[config.mk]
export PLATFORM = asap7
export DESIGN_NAME = multi_counter_sched
export DESIGN_NICKNAME = d
export VERILOG_FILES = /design/src/rtl/multi_counter_sched.sv
export SDC_FILE = /design/constraint.sdc
export NUM_CORES = 1
export LEC_CHECK = 0
export ABC_AREA = 1
export BUFFER_PORTS_ARGS = -buffer_cell BUFx2_ASAP7_75t_R
export CORE_UTILIZATION = 25
export CORNER = BC
export CTS_CLUSTER_SIZE = 20
export DETAILED_ROUTE_END_ITERATION = 10
export PLACE_DENSITY = 0.55
export SYNTH_ARGS = -nofsm -noshare
export SYNTH_HDL_FRONTEND = slang
export SYNTH_SLANG_ARGS = --single-unit
[constraint.sdc]
# times in ps, capacitances in fF
create_clock -name clk -period 365 [get_ports clk]
set_input_delay 36.5 -clock clk [delete_from_list [all_inputs] [get_ports clk]]
set_output_delay 36.5 -clock clk [all_outputs]
set_load 1 [all_outputs]
[src/rtl/multi_counter_sched.sv]
// Front-end scheduler for the multi-counter block: runs the post-reset/clear INIT walk,
// arbitrates R requesters round-robin onto the command port, and routes fixed-latency
// query responses back to their issuers through a tag pipeline.

package multi_counter_variants_pkg;
  typedef enum logic [1:0] {
    OP_INIT = 2'd0,
    OP_INCR = 2'd1,
    OP_ADD  = 2'd2,
    OP_QRY  = 2'd3
  } op_t;
endpackage

module multi_counter_sched
  import multi_counter_variants_pkg::*;
#(
  parameter int unsigned W       = 32,
  parameter int unsigned N       = 32,
  parameter int unsigned R       = 4,
  parameter int unsigned RSP_LAT = 5,
  localparam int unsigned IW     = $clog2(N),
  localparam int unsigned RW     = (R > 1) ? $clog2(R) : 1
) (
  input  logic                  clk,
  input  logic                  rst,
  input  logic                  clr,
  input  logic [R-1:0]          req_valid,
  output logic [R-1:0]          req_ready,
  input  op_t  [R-1:0]          req_op,
  input  logic [R-1:0][IW-1:0]  req_id,
  input  logic [R-1:0][W-1:0]   req_dat,
  output logic                  cmd_pass,
  output op_t                   cmd_op,
  output logic [IW-1:0]         cmd_id,
  output logic [W-1:0]          cmd_dat,
  input  logic                  rsp_pass,
  input  logic [W-1:0]          rsp_dat,
  output logic [R-1:0]          rsp_valid_r,
  output logic [W-1:0]          rsp_dat_r,
  output logic                  busy_r,
  output logic                  err_r
);

  typedef enum logic [0:0] {StInit, StRun} state_e;

  typedef struct packed {
    logic          qry;
    logic [RW-1:0] idx;
  } tag_t;

  state_e          state_q, state_d;
  logic [IW-1:0]   init_id_q, init_id_d;
  logic [RW-1:0]   last_grant_q, last_grant_d;

  logic            grant_valid;
  logic [RW-1:0]   grant_idx;

  logic            issue;
  op_t             issue_op;
  logic [IW-1:0]   issue_id;
  logic [W-1:0]    issue_dat;
  logic            issue_qry;

  // Entry 0 rides alongside cmd_*; entry RSP_LAT lines up with rsp_pass.
  tag_t            tag_q [RSP_LAT+1];
  tag_t            head;

  function automatic logic [RW-1:0] rr_idx(logic [RW-1:0] base, int unsigned off);
    int unsigned s;
    s = (32'(base) + off) % R;
    return s[RW-1:0];
  endfunction

  assign head   = tag_q[RSP_LAT];
  assign busy_r = (state_q == StInit);

  // Round-robin search starting just after the last granted requester; clr blocks grants.
  always_comb begin
    grant_valid = 1'b0;
    grant_idx   = '0;
    if (state_q == StRun && !clr) begin
      for (int unsigned i = 1; i <= R; i++) begin
        if (!grant_valid && req_valid[rr_idx(last_grant_q, i)]) begin
          grant_valid = 1'b1;
          grant_idx   = rr_idx(last_grant_q, i);
        end
      end
    end
  end

  // One-hot accept for the granted requester.
  always_comb begin
    req_ready = '0;
    if (grant_valid) req_ready[grant_idx] = 1'b1;
  end

  // FSM next state and the command to register this cycle.
  always_comb begin
    state_d      = state_q;
    init_id_d    = init_id_q;
    last_grant_d = last_grant_q;
    issue        = 1'b0;
    issue_op     = OP_INIT;
    issue_id     = '0;
    issue_dat    = '0;
    issue_qry    = 1'b0;
    unique case (state_q)
      StInit: begin
        if (clr) begin
          init_id_d = '0;
        end else begin
          issue    = 1'b1;
          issue_id = init_id_q;
          if (init_id_q == IW'(N - 1)) begin
            init_id_d = '0;
            state_d   = StRun;
          end else begin
            init_id_d = init_id_q + 1'b1;
          end
        end
      end
      StRun: begin
        if (clr) begin
          state_d   = StInit;
          init_id_d = '0;
        end else if (grant_valid) begin
          issue        = 1'b1;
          issue_op     = req_op[grant_idx];
          issue_id     = req_id[grant_idx];
          issue_dat    = req_dat[grant_idx];
          issue_qry    = (req_op[grant_idx] == OP_QRY);
          last_grant_d = grant_idx;
        end
      end
    endcase
  end

  // State, arbitration pointer and registered command port.
  always_ff @(posedge clk) begin
    if (rst) begin
      state_q      <= StInit;
      init_id_q    <= '0;
      last_grant_q <= RW'(R - 1);
      cmd_pass     <= 1'b0;
      cmd_op       <= OP_INIT;
      cmd_id       <= '0;
      cmd_dat      <= '0;
    end else begin
      state_q      <= state_d;
      init_id_q    <= init_id_d;
      last_grant_q <= last_grant_d;
      cmd_pass     <= issue;
      if (issue) begin
        cmd_op  <= issue_op;
        cmd_id  <= issue_id;
        cmd_dat <= issue_dat;
      end
    end
  end

  // Tag shift register; reset drops every in-flight tag.
  always_ff @(posedge clk) begin
    if (rst) begin
      for (int unsigned i = 0; i <= RSP_LAT; i++) tag_q[i] <= '0;
    end else begin
      tag_q[0] <= '{qry: issue && issue_qry, idx: grant_idx};
      for (int unsigned i = 1; i <= RSP_LAT; i++) tag_q[i] <= tag_q[i-1];
    end
  end

  // Response routing and sticky tag/response mismatch flag.
  always_ff @(posedge clk) begin
    if (rst) begin
      rsp_valid_r <= '0;
      rsp_dat_r   <= '0;
      err_r       <= 1'b0;
    end else begin
      rsp_valid_r <= '0;
      if (rsp_pass && head.qry) begin
        rsp_valid_r[head.idx] <= 1'b1;
        rsp_dat_r             <= rsp_dat;
      end
      if (rsp_pass != head.qry) err_r <= 1'b1;
    end
  end

endmodule

After elaboration in Yosys (flattened, before gate mapping)
Memories as Yosys holds them, arrays and structs flattened.
Index checks and enable logic that the tools add are counted.
{"block": "word_totals", "memories": 1, "ram_bits": 18, "register_bits": 85, "output_inout_bits": 82, "in_bits": 196, "wordCells": 114}
{"name": "tag_q", "depth": 6, "word_bits": 3, "read_ports": 6, "rd_ports_with_merged_regs": 0, "write_ports": 6, "line_no": "65", "text": "tag_t tag_q [RSP_LAT+1];"}
{"block": "classes", "eq_ne": 3, "muxes": 64, "order_cmp": 8, "bitwise": 9, "n_addsub": 5, "reduce_logical": 14}
{"operator": "$mux W32", "n": 4}
{"operator": "$bmux W32 S2", "n": 1}
{"operator": "$mux W5", "n": 6}
{"operator": "$mux W1", "n": 25}
{"operator": "$pmux W5 S2", "n": 2}
{"operator": "$lt A2 B3 Y1 const B", "n": 6}
{"operator": "$mux W2", "n": 9}
{"operator": "$mux W3", "n": 6}
{"operator": "$bmux W5 S2", "n": 1}
{"operator": "$bmux W1 S2", "n": 4}
{"operator": "$logic_and A1 B1 Y1", "n": 8}
{"operator": "$or A1 B1 Y1", "n": 6}
{"operator": "$add A5 B1 Y5 const B", "n": 1}
{"operator": "$eq A5 B5 Y1 const B", "n": 1}
{"operator": "$add A2 B1 Y2 const B", "n": 2}
{"operator": "$add A2 B2 Y2 const B", "n": 2}
{"operator": "$bmux W2 S2", "n": 1}
{"operator": "$demux W1 S2", "n": 2}
{"operator": "$ge A2 B1 Y1 const B", "n": 2}
{"operator": "$logic_not A1 Y1", "n": 4}
{"operator": "$mux W4", "n": 1}
{"operator": "$pmux W1 S2", "n": 2}
{"operator": "$not A1 Y1", "n": 3}
{"operator": "$reduce_and A3 Y1", "n": 1}
{"operator": "other kinds (3)", "n": 3}

Depth between registers and ports, before layout
Gate-level depths: netlist of run 1.
{"block": "logic_depth", "depth_word": 25, "depth_mapped": 16, "mapped_depth_nobuf": 13}

Least setup slack after synthesis of run 1
No wires, ideal clock.
{"block": "synth_path", "path_type": "reg2out", "start": "register last_grant_q[0]", "end": "output req_ready[0]", "required_time_ps": 328.5, "arrival_ps": 236.4, "slack_ps": 92.1, "stages_incl_launch_ff": 13, "path_buffers": 4, "path_cell_list": "DFFHQNx1 BUFx6f BUFx6f NAND2x1 OAI21x1 NOR2x1 INVx1 NAND3x1 OAI21x1 OAI21x1 BUFx2 BUFx2 AND3x1"}
{"block": "synth_between", "elab_chain_len": 22, "elab_cells_between_ends": 37, "cone_classes": "add/sub: 4; order compare: 2; mux: 24; reduce/logical: 7"}
{"element": "from (decl)", "line_no": "53", "text": "logic [RW-1:0] last_grant_q, last_grant_d;"}
{"element": "from (signal assigned)", "line_no": "143", "text": "last_grant_q <= RW'(R - 1);"}
{"element": "from (signal assigned)", "line_no": "151", "text": "last_grant_q <= last_grant_d;"}
{"element": "$add A2 B1 Y2", "line_no": "70", "text": "s = (32'(base) + off) % R;"}
{"element": "$bmux W1 S2", "line_no": "83", "text": "if (!grant_valid && req_valid[rr_idx(last_grant_q, i)]) begin"}
{"element": "$mux W1 (implied by the code)", "line_no": "83"}
{"element": "$mux W1", "line_no": "83"}
{"element": "$mux W1", "line_no": "81", "text": "if (state_q == StRun && !clr) begin"}
{"element": "$logic_not A1 Y1", "line_no": "83"}
{"element": "$logic_and A1 B1 Y1", "line_no": "83"}
{"element": "$mux W1", "line_no": "83"}
{"element": "(+6 left out)"}
{"element": "$logic_and A1 B1 Y1", "line_no": "83"}
{"element": "$mux W2", "line_no": "83"}
{"element": "$mux W2", "line_no": "81"}
{"element": "$lt A2 B3 Y1 (implied by the code) / $ge A2 B1 Y1 (equally long branches)", "line_no": "94", "text": "if (grant_valid) req_ready[grant_idx] = 1'b1;"}
{"element": "$logic_and A1 B1 Y1 (implied by the code)", "line_no": "94"}
{"element": "$mux W1 (implied by the code)", "line_no": "94"}
{"element": "$demux W1 S2", "line_no": "94"}
{"element": "$mux W4 (*)", "line_no": "94"}
{"element": "to (decl)", "line_no": "28", "text": "output logic [R-1:0] req_ready,"}
Mark *: on every way between the ends. The rest lies on a longest branch, timed or not. The select of a mux whose other input is x is not followed.

Final worst setup path of run 1
Ends and elaborated chain as after synthesis.

==> parameters.txt, run 1 <==
Parameter                              Value

Timing
  Period utilization    0.955
  Maximum operating frequency    2870 MHz
  Final hold violation count    0
  Clock skew    3.81 ps
  Slew of the pin with the lowest slew margin    142 ps
  Final critical path time including I/O delays and setup    349 ps
  Final Max Tran Viols    0
  RSZ-0062 raised after global routing    no
  Final setup fails    0
  Post-route worst setup slack    16.4 ps
  Total Negative Setup Slacks    0 ps
  Worst slew slack as a fraction of its limit    0.556

Final layout
  Area of combinational cells with multiple inputs    60.2 sq um
  Non-filler instance count after layout    1,241
  Area Overhead vs Synth    28.4%
  Sequential cell area    30.0 sq um
  Diodes inserted    0
  # nets final    approximately 1,300
  Layout Utilization    0.327
  Post-route cell area    128 sq um
  Filler cells    1,870
  Layout cell share with drive strength beyond 1    0.382

Min path
  Hold crit path type    primary input to register
  Hold wc startpoint    req_dat[75]

Route
  Drt wl/cell    about 2.4 um
  First-pass iteration count of the detailed router    4
  Remaining antenna violation count after routing    0
  Initial DRC count    93
  Vias per cell    6.57
  Number of remaining DRC errors    0
  Aggregate routed wire length    roughly 3000 um
  Via count    8,157

Critical path
  Critical Path Max Stage Delay    53 ps
  Data arrival at the endpoint of the critical path    312 ps
  Category of cells accounting for the largest share of critical-path delay    simple AND/OR/NAND/NOR gates
  Launch point of the worst reg-to-reg path    last_grant_q[0]
  Worst path required time    329 ps
  Most used cell, CP    NAND2x2
  Setup CP Type    register to primary output
  Critical path capture point type    primary output
  Buffers and inverters on the worst path    4
  Highest-delay cell along the critical path    DFFHQNx2
  Top fanout value on the critical path    13
  Worst setup path startpoint    last_grant_q[0]
  Critical path cell sequence    BUFx3, NAND2x1, AOI21x1, NOR2x2, INVx2, NOR2x1, INVx1, NAND2x2, NAND2x2, AND3x1, BUFx2
  Critical path startpoint category    register

Clocking
  Clock tree sinks    103
  Number of buffers created by CTS    9
  Maximum clock path buffer count    2
  Number of levels the H-tree was split into    3
  Clock root cell    BUFx4
  Clock latency reported for the late side of the worst-skew pair    ~53 ps
  CTS tree    built
  CTS clk-pin slew, worst paths    26 ps

Run status
  Status    complete, no violations

Job
  Max-cap viol count    0

Synth
  Top cells by area in the synthesized netlist    DFFHQNx1 30%, AOI21x1 14%, OAI21x1 14%
  Cell count after synthesis    798
  Nets in the synthesized netlist    about 1,000
  Distinct cells, synth    28
  Yosys synthesis warning count    2
  Async set-reset flop share out of synthesis    0
  Most common cell in the netlist    AOI21x1
  Post-synthesis sequential element count    103
  Sequential cell area fraction in the yosys report    0.301
  Cell type with the highest aggregate area in the netlist    DFFHQNx1
  Proportion of netlist area held by the largest area contributor    0.301
  Cell area after synthesis    99.9 sq um
  Avg Synthesized Cell Area    around 0.13 sq um
  Most frequent cells after synthesis    119 x AOI21x1, 118 x OAI21x1, 111 x NAND2x1
  Ys flop type    DFFHQNx1

GRT
  Total global routing overflow    0
  Largest net degree at the start of global routing    48
  Global-route wire length before repair    4390 um
  GRT Util Overall    0.0739
  Via count of the first global-routing pass    7,669

Pwr
  Switching portion of total power    0.311
  Internal Dissipation    0.582 mW
  Relative contribution of the clock network to total power    0.315
  Register share of total power    0.502
  Max VDD drop    around 2600 uV
  Net Sw Power    0.263 mW
  Leakage component of the power    around 76 nW
  Logic gate share of total power    0.183
  Power Dens Cells    between 6000 and 7000 nW/um^2

Floorplanning
  DIE AREA    484 sq um
  Horizontal die dimension    22.0 um
  Number of primary I/O pins    between 200 and 300
  Total core area    393 sq um
  Die height    22.0 um
  Starting density of the core    0.254
  Number of standard-cell rows in the floorplan    73

Placement
  Placed standard-cell area    122 sq um
  DPL Wire Length    2310 um
  Number of I/O port buffers    277
  Pre-CTS setup slack    47.3 ps
  Routability-driven placement congestion ratio    0.538
  DP Cell Count    1,183
-- cells by family after synthesis --
logic type | after synthesis | share of synthesized area
AO/OA/AOI/OAI | 283 | 0.331
flip-flops | 103 | 0.301
XOR/XNOR | 3 | 0.00496
AND/OR/NAND/NOR | 240 | 0.264
buffers and inverters | 169 | 0.0995
-- cells in the final DEF (no fill, tap or decap), types with 2 or more instances in the layout --
cell type / n
AND2x2: 2
AND3x1: 9
AO21x1: 2
AOI21x1: 119
AOI22x1: 3
BUFx2: 309
BUFx3: 27
BUFx4: 9
BUFx6f: 11
CKINVDCx5p33: 4
DFFHQNx1: 102
INVx1: 100
INVx3: 2
NAND2x1: 109
NAND2x2: 3
NAND3x1: 71
NOR2x1: 36
NOR2x2: 4
OA211x2: 32
OA21x2: 6
OA22x2: 2
OAI21x1: 118
OR4x1: 4
XNOR2x2: 2
-- cell type report --
cell class / count / share of cell area
multi-input cells: 526 / 0.469
flip-flops and latches: 103 / 0.234
repair buffers: 348 / 0.207
inverters: 102 / 0.0351
well taps: 146 / 0.0332
clock inverters: 6 / 0.0117
clock buffers: 10 / 0.00898
-- through the flow --
stage               power (mW)  hold slack (ps)
finish                   0.845             9.18
global route             0.876             4.83
CTS                      0.855             5.91
detailed placement       0.589             33.0
global placement         0.589             32.8
floorplan                0.521             32.8
-- power by group through the flow --
stage / Sequential (mW) / Clock [mW] / Combinational (mW)
final: 0.424 / 0.266 / 0.155
after global routing: 0.424 / 0.290 / 0.162
after CTS: 0.424 / 0.275 / 0.156
after detailed placement: 0.441 / 0 / 0.148
after global placement: 0.441 / 0 / 0.148
after floorplan: 0.441 / 0 / 0.0796
-- path summary, 6_finish.rpt --
| path | to | slack (ps) | cells after the start |
|---|---|---|---|
| worst min-delay path | cmd_dat[11] | 9 | 5 |
| worst min register to register | tag_q[0][16] | 31 | 1 |
| worst max register to register | cmd_dat[13] | 48 | 13 |
| worst max-delay path | req_ready[0] | 16 | 11 |
-- tightest hold or removal path, stage by stage --
cell     delay, ps
BUFx2           11
OAI21x1          5
AOI21x1          7
OAI21x1         10
AOI21x1          7
-- registers in the layout (all words and copies together), names as in the netlist --
register      flops
cmd_pass          1
rsp_dat_r        32
last_grant_q      2
init_id_q         5
err_r             1
cmd_dat          32
tag_q            18
cmd_id            5
rsp_valid_r       4
cmd_op            2
state_q           1
-- metal layers --
layer / up-vias / part of all wire / routed length [um] / track usage
M7: - / 0 / 0 / 0
M4: 127 / 0.14 / 419 / 0.0456
M3: 498 / 0.43 / 1280 / 0.133
M6: 0 / 0 / 0 / 0
M2: 4309 / 0.38 / 1130 / 0.161
M5: 0 / 0.048 / 142 / 0.0248
M1: 3223 / - / - / -
-- timing repair --
item / CTS / global route
pin swaps: 1 / 2
endpoints found under the hold margin: 32 / 0
resized for setup: 1 / 2
setup endpoints to repair: 3 / 4
hold buffers: 32 / 0
setup buffers: 1 / 9
Power figures use the tool's default switching activity.
==> run 2, diff against run 1 <==
CORE_MARGIN = 1   (was default)
SETUP_SLACK_MARGIN = 40.0   (was default)
==> run 2 against run 1 <==
Effect of this change:
- final area increased by 0.97%
- flip-flop and latch count stayed put
- largest power group unchanged
- critical path depth decreased by 1
- largest cell class unchanged
- first-iteration DRC count shrank 6.5%
- clock skew rose by 0.096 ps
- combinational power barely moved
==> parameters.txt, run 2 (synthesis gave the netlist of run 1 again) <==
Parameter                              Value

Critical path
  Top fanout value on the critical path    10 (-3)
  Setup CP Type    register to primary output
  Worst path required time    329 ps (about the same)
  Critical Path Max Stage Delay    54 ps (about the same)
  Critical path capture point type    primary output
  Data arrival at the endpoint of the critical path    278 ps (-34 ps)
  Highest-delay cell along the critical path    DFFHQNx2
  Critical path startpoint category    register
  Launch point of the worst reg-to-reg path    last_grant_q[0]
  Critical path cell sequence    BUFx6f, XOR2x1, AOI21x1, NOR2x1, NAND2x1, OAI21x1, OAI21x1, BUFx10, AND3x1, BUFx2
  Reg-to-reg critical path endpoint    cmd_dat[13]
  Worst setup slack for register-to-register paths    57 ps (+8 ps)
  Worst Reg-to-Reg Cells    15 (+2)
  Most used cell, CP    OAI21x1

Clocking
  Number of buffers created by CTS    9 (unchanged)
  Clock root cell    BUFx4
  Maximum clock path buffer count    2 (unchanged)
  Number of levels the H-tree was split into    3 (unchanged)
  Clock latency reported for the late side of the worst-skew pair    53 ps (about the same)
  CTS tree    built
  Clock tree sinks    103 (unchanged)
  CTS clk-pin slew, worst paths    25 ps (about the same)

Timing
  Total Negative Setup Slacks    0 ps (unchanged)
  Post-route worst setup slack    50.1 ps (+33.7 ps)
  Slew of the pin with the lowest slew margin    146 ps (+4.16 ps)
  Final critical path time including I/O delays and setup    315 ps (-33.7 ps)
  RSZ-0062 raised after global routing    yes
  Period utilization    0.863 (-0.0923)
  Maximum operating frequency    3180 MHz (+11%)
  Final Max Tran Viols    0 (unchanged)
  Clock skew    3.91 ps (+0.0955 ps)
  Final setup fails    0 (unchanged)
  Worst slew slack as a fraction of its limit    0.543 (-0.0130)
  Final hold violation count    0 (unchanged)

Final layout
  # nets final    1,294 (+0.62%)
  Diodes inserted    0 (unchanged)
  Commonest cells after routing, fill and taps aside    309 x BUFx2, 119 x AOI21x1, 118 x OAI21x1
  Layout cell share with drive strength beyond 1    0.390 (+0.00811)
  Filler cells    1,881 (+0.59%)
  Largest registers    cmd_dat x32, rsp_dat_r x32, tag_q x18
  Area Overhead vs Synth    29.6%
  Most common cell after layout, fill and taps aside    BUFx2

Floorplanning
  Number of standard-cell rows in the floorplan    73 (unchanged)
  Horizontal die dimension    22.0 um (unchanged)
  Starting density of the core    0.254 (unchanged)
  Total core area    393 sq um (unchanged)
  DIE AREA    484 sq um (unchanged)
  Number of primary I/O pins    278 (unchanged)
  Die height    22.0 um (unchanged)

Placement
  Number of I/O port buffers    277 (unchanged)
  Pre-CTS setup slack    47.3 ps (unchanged)
  Routability-driven placement congestion ratio    0.538 (unchanged)
  DPL Wire Length    2310 um (unchanged)

GRT
  Total global routing overflow    0 (unchanged)
  Via count of the first global-routing pass    7,699 (+0.39%)
  Largest net degree at the start of global routing    48 (unchanged)
  Global-route wire length before repair    4420 um (+0.75%)
  GRT Util Overall    0.0746 (+0.000738)

Route
  Via count    8,168 (+0.13%)
  Initial DRC count    87 (-6.5%)
  Aggregate routed wire length    3000 um (+1.0%)
  First-pass iteration count of the detailed router    6 (+2)
  Number of remaining DRC errors    0 (unchanged)
  Remaining antenna violation count after routing    0 (unchanged)
  Drt wl/cell    2.40 um (+0.36%)
  Vias per cell    6.54 (-0.51%)

Pwr
  Final total power    0.847 mW (+0.29%)
  Leakage component of the power    78.0 nW (+2.8%)
  Power Dens Cells    6540 nW/um^2 (-0.67%)
  Max VDD drop    2580 uV (about the same)

Job
  Max-cap viol count    0 (unchanged)

Run status
  Status    complete, no violations

Min path
  Hold wc startpoint    req_dat[80]
  WHS Path Cells    5 (unchanged)
  Worst Hold Endpoint    cmd_dat[16]
  Hold crit path type    primary input to register
run 2: critical path, delay by kind of cell, from the launching register on:
family	cells	cell delay, ps
AO/OA/AOI/OAI	3	41
flip-flops	1	54
AND/OR/NAND/NOR	3	46
buffers and inverters	3	57
XOR/XNOR	1	24
run 2: how the worst max path moves through the flow:
| stage | depth (start not counted) | end | startpoint |
|---|---|---|---|
| after floorplan | 12 | req_ready[0] | last_grant_q[0] |
| after global placement | 11 | req_ready[0] | last_grant_q[0] |
| after detailed placement | 11 | req_ready[0] | last_grant_q[0] |
| after CTS | 8 | req_ready[0] | last_grant_q[0] |
| after global routing | 11 | req_ready[0] | last_grant_q[0] |
| final | 10 | req_ready[0] | last_grant_q[0] |
run 2: metrics by stage:
step	instances	hold slack, ps	util	cell area (sq um)
after floorplan	798	32.8	-	99.9
after global placement	1183	32.8	0.312	122
after detailed placement	1183	33.0	0.312	122
after CTS	1238	5.60	0.327	128
after global routing	1249	5.64	0.330	130
final	1249	8.76	0.330	130
run 2: what timing repair did:
action	4_1_cts	5_1_grt
hold buffers	32	0
endpoints found under the hold margin	32	0
setup buffers	7	11
setup endpoints to repair	4	4
resized for setup	16	3
pin swaps	4	3
run 2: where the power goes:
part	leakage, nW	switching, mW	total (mW)	internal, mW
clock network	1.47	0.173	0.267	0.0940
registers	16.9	0.000709	0.424	0.423
logic	59.6	0.0903	0.157	0.0667
total	78.0	0.264	0.847	0.584
run 2: final cells by class:
cell class	count	area, sq um	share of cell area
Timing Repair Buffer	356	27.7	0.214
Clock buffer	10	1.15	0.00889
Inverter	102	4.55	0.0351
Tap cell	146	4.26	0.0329
Clock inverter	6	1.50	0.0116
Sequential cell	103	30.0	0.232
Multi-Input combinational cell	526	60.3	0.465
run 2: layer usage:
| metal | wire, um | GRT usage | up-vias |
|---|---|---|---|
| M5 | 145 | 0.0249 | 2 |
| M3 | 1290 | 0.135 | 500 |
| M6 | 0 | 0 | 0 |
| M7 | 0 | 0 | - |
| M4 | 424 | 0.0459 | 130 |
| M2 | 1140 | 0.162 | 4297 |
| M1 | - | - | 3239 |
==> run 3, diff against run 2 <==
ABC_AREA = default   (was 1)
PLACE_DENSITY = 0.57   (was 0.55)
==> run 3 against run 2 <==
Effect of this change:
- synthesized cell count decreased by 20%
- total power decreased by 0.59%
- worst hold slack lost 4.3 ps
- final cell count fell by 17%
- first-iteration DRC count increased by 100%
- largest power group unchanged
==> parameters.txt, run 3 <==
Parameter                              Value

Placement
  DPL Wire Length    1930 um (-16%)
  Routability-driven placement congestion ratio    0.571 (+6.2%)
  Placed standard-cell area    99.8 sq um (-18%)
  Number of I/O port buffers    277 (unchanged)

Timing
  Total Negative Setup Slacks    0 ps (unchanged)
  Slew of the pin with the lowest slew margin    155 ps (+9.13 ps)
  Worst slew slack as a fraction of its limit    0.514 (-0.0285)
  Final hold violation count    0 (unchanged)
  RSZ-0062 raised after global routing    no
  Final critical path time including I/O delays and setup    306 ps (-8.69 ps)
  Period utilization    0.839 (-0.0238)
  Maximum operating frequency    3270 MHz (+2.8%)
  Final Max Tran Viols    0 (unchanged)
  Final setup fails    0 (unchanged)
  Clock skew    4.08 ps (+0.171 ps)

Synth
  Top cells by area in the synthesized netlist    DFFHQNx1 38%, OA211x2 12%, AO21x1 10%
  Distinct cells, synth    29 (+3.6%)
  Avg Synthesized Cell Area    0.125 sq um (about the same)
  Yosys synthesis warning count    2 (unchanged)
  Proportion of netlist area held by the largest area contributor    0.376 (+0.0758)
  Cell count after synthesis    637 (-20%)
  Post-synthesis sequential element count    103 (unchanged)
  Ys flop type    DFFHQNx1
  Sequential cell area fraction in the yosys report    0.376 (+0.0758)
  Nets in the synthesized netlist    833 (-16%)
  Most frequent cells after synthesis    103 x DFFHQNx1, 94 x AO21x1, 87 x INVx1
  Cell type with the highest aggregate area in the netlist    DFFHQNx1
  Async set-reset flop share out of synthesis    0 (unchanged)
  Most common cell in the netlist    DFFHQNx1
  Cell area after synthesis    79.8 sq um (-20%)

Route
  Routed length on M3    1060 um (-18%)
  Vias per cell    6.88 (+5.1%)
  Number of remaining DRC errors    0 (unchanged)
  Length of routed M4 wiring    417 um (-1.7%)
  Drt wl/cell    2.51 um (+4.8%)
  Initial DRC count    176 (+100%)
  First-pass iteration count of the detailed router    4 (-2)
  Aggregate routed wire length    2610 um (-13%)
  Wl on M2    1010 um (-11%)
  Remaining antenna violation count after routing    0 (unchanged)
  Via count    7,137 (-13%)

Min path
  Hold crit path type    primary input to register

Pwr
  Final total power    0.842 mW (-0.59%)
  Max VDD drop    2270 uV (-12%)
  Power Dens Cells    8070 nW/um^2 (+23%)
  Leakage component of the power    65.8 nW (-16%)

Clocking
  Number of levels the H-tree was split into    3 (unchanged)
  Post-cts repair resize count    0 (-16)
  Clock root cell    BUFx4
  Number of buffers created by CTS    9 (unchanged)
  Clock tree sinks    103 (unchanged)
  Maximum clock path buffer count    2 (unchanged)
  CTS tree    built
  CTS clk-pin slew, worst paths    25 ps (about the same)
  Clock latency reported for the late side of the worst-skew pair    52 ps (about the same)

Critical path
  Buffers and inverters on the worst path    1 (-2)
  Critical path cell sequence    NOR2x1, AND2x2, AND2x2, BUFx2
  Category of cells accounting for the largest share of critical-path delay    simple AND/OR/NAND/NOR gates
  Worst path required time    329 ps (about the same)
  Top fanout value on the critical path    29 (+19)
  Data arrival at the endpoint of the critical path    270 ps (-9 ps)
  Critical path capture point type    primary output
  Highest-delay cell along the critical path    AND2x2
  Setup CP Type    register to primary output
  Critical path startpoint category    register
  Most used cell, CP    AND2x2
  Critical Path Max Stage Delay    63 ps (+9 ps)

Floorplanning
  Die height    19.9 um (-9.7%)
  Number of primary I/O pins    278 (unchanged)
  Number of standard-cell rows in the floorplan    65 (-11%)
  Starting density of the core    0.255 (+0.000705)
  Total core area    313 sq um (-20%)
  DIE AREA    395 sq um (-18%)
  Horizontal die dimension    19.9 um (-9.7%)

Final layout
  Commonest cells after routing, fill and taps aside    305 x BUFx2, 103 x DFFHQNx1, 94 x AO21x1
  Post-route cell area    104 sq um (-19%)
  Area Overhead vs Synth    30.8%
  Most common cell after layout, fill and taps aside    BUFx2
  Layout cell share with drive strength beyond 1    0.530 (+0.140)
  # nets final    1,099 (-15%)
  Largest registers    cmd_dat x32, rsp_dat_r x32, tag_q x18
  Diodes inserted    0 (unchanged)

GRT
  Via count of the first global-routing pass    6,534 (-15%)
  Global-route wire length before repair    3730 um (-16%)
  Largest net degree at the start of global routing    67 (+40%)
  GRT Util Overall    0.0773 (+0.00273)
  Total global routing overflow    0 (unchanged)

Job
  Max-cap viol count    0 (unchanged)

Run status
  Status    complete, no violations
run 3: cell types whose count changed after synthesis, moves of 20 or more:
cell	before	now
AO21x1	2	94
NAND3x1	71	0
OR2x2	0	20
NAND2x1	111	8
AOI21x1	119	0
AO32x1	0	37
AND3x1	9	32
OAI21x1	118	3
OA211x2	32	79
run 3: final timing paths:
check	startpoint	to	depth (start not counted)	slack [ps]
worst max register to register	last_grant_q[0]	cmd_op[1]	6	105
worst max-delay path	state_q	req_ready[0]	4	59
worst min-delay path	rsp_dat[26]	rsp_dat_r[26]	2	4
worst min register to register	tag_q[0][7]	tag_q[0][10]	1	31
run 3: what timing repair did:
action,CTS,global route
setup buffers,1,0
hold endpoints to repair,0,28
hold buffers,0,28
endpoints found under the setup margin,1,0
run 3: cell type report:
| type | instances | area (sq um) |
|---|---|---|
| clock buffer | 10 | 1.36 |
| clock inverter | 6 | 1.09 |
| fill | 1533 | 208 |
| inverter | 88 | 3.86 |
| multi-input combinational | 385 | 41.0 |
| sequential | 103 | 30.0 |
| tap | 130 | 3.79 |
| timing repair buffer | 316 | 23.3 |
run 3: power by group:
part / switching (mW) / total, mW / leakage [nW] / internal (mW)
logic: 0.0586 / 0.133 / 47.1 / 0.0739
registers: 0.000654 / 0.424 / 16.9 / 0.423
clock network: 0.173 / 0.286 / 1.74 / 0.113
total: 0.232 / 0.842 / 65.8 / 0.610
run 3: cells by family after synthesis:
logic type	count (synthesis)	synth area share
AOI/OAI and AO/OA	262	0.376
buffers and inverters	149	0.110
and+or+nand+nor	121	0.134
DFF	103	0.376
xor gates and xnor gates	2	0.00402
run 3: metal layers:
| metal | global-route usage | part of all wire | vias up |
|---|---|---|---|
| M7 | 0 | 0 | - |
| M6 | 0 | 0 | 0 |
| M5 | 0.0206 | 0.048 | 0 |
| M4 | 0.0495 | 0.16 | 111 |
| M3 | 0.133 | 0.40 | 587 |
| M2 | 0.178 | 0.39 | 3643 |
| M1 | - | - | 2796 |
run 3: worst reg2reg max path: stages, from the launching register on:
cell and delay, ps:
DFFHQNx1 51, NAND2x1 17, OA211x2 23, NOR2x1 35
AND2x2 65, AO222x2 51, AO21x1 16
run 3: stage by stage:
step,utilization,hold slack (ps),worst slack (ps),std cells
global route,0.334,0.0766,42.9,1038
detailed placement,0.319,33.0,76.2,993
finish,0.334,4.44,58.8,1038
floorplan,-,32.8,157,637
CTS,0.327,0.205,52.4,1010
global placement,0.319,33.0,79.0,993
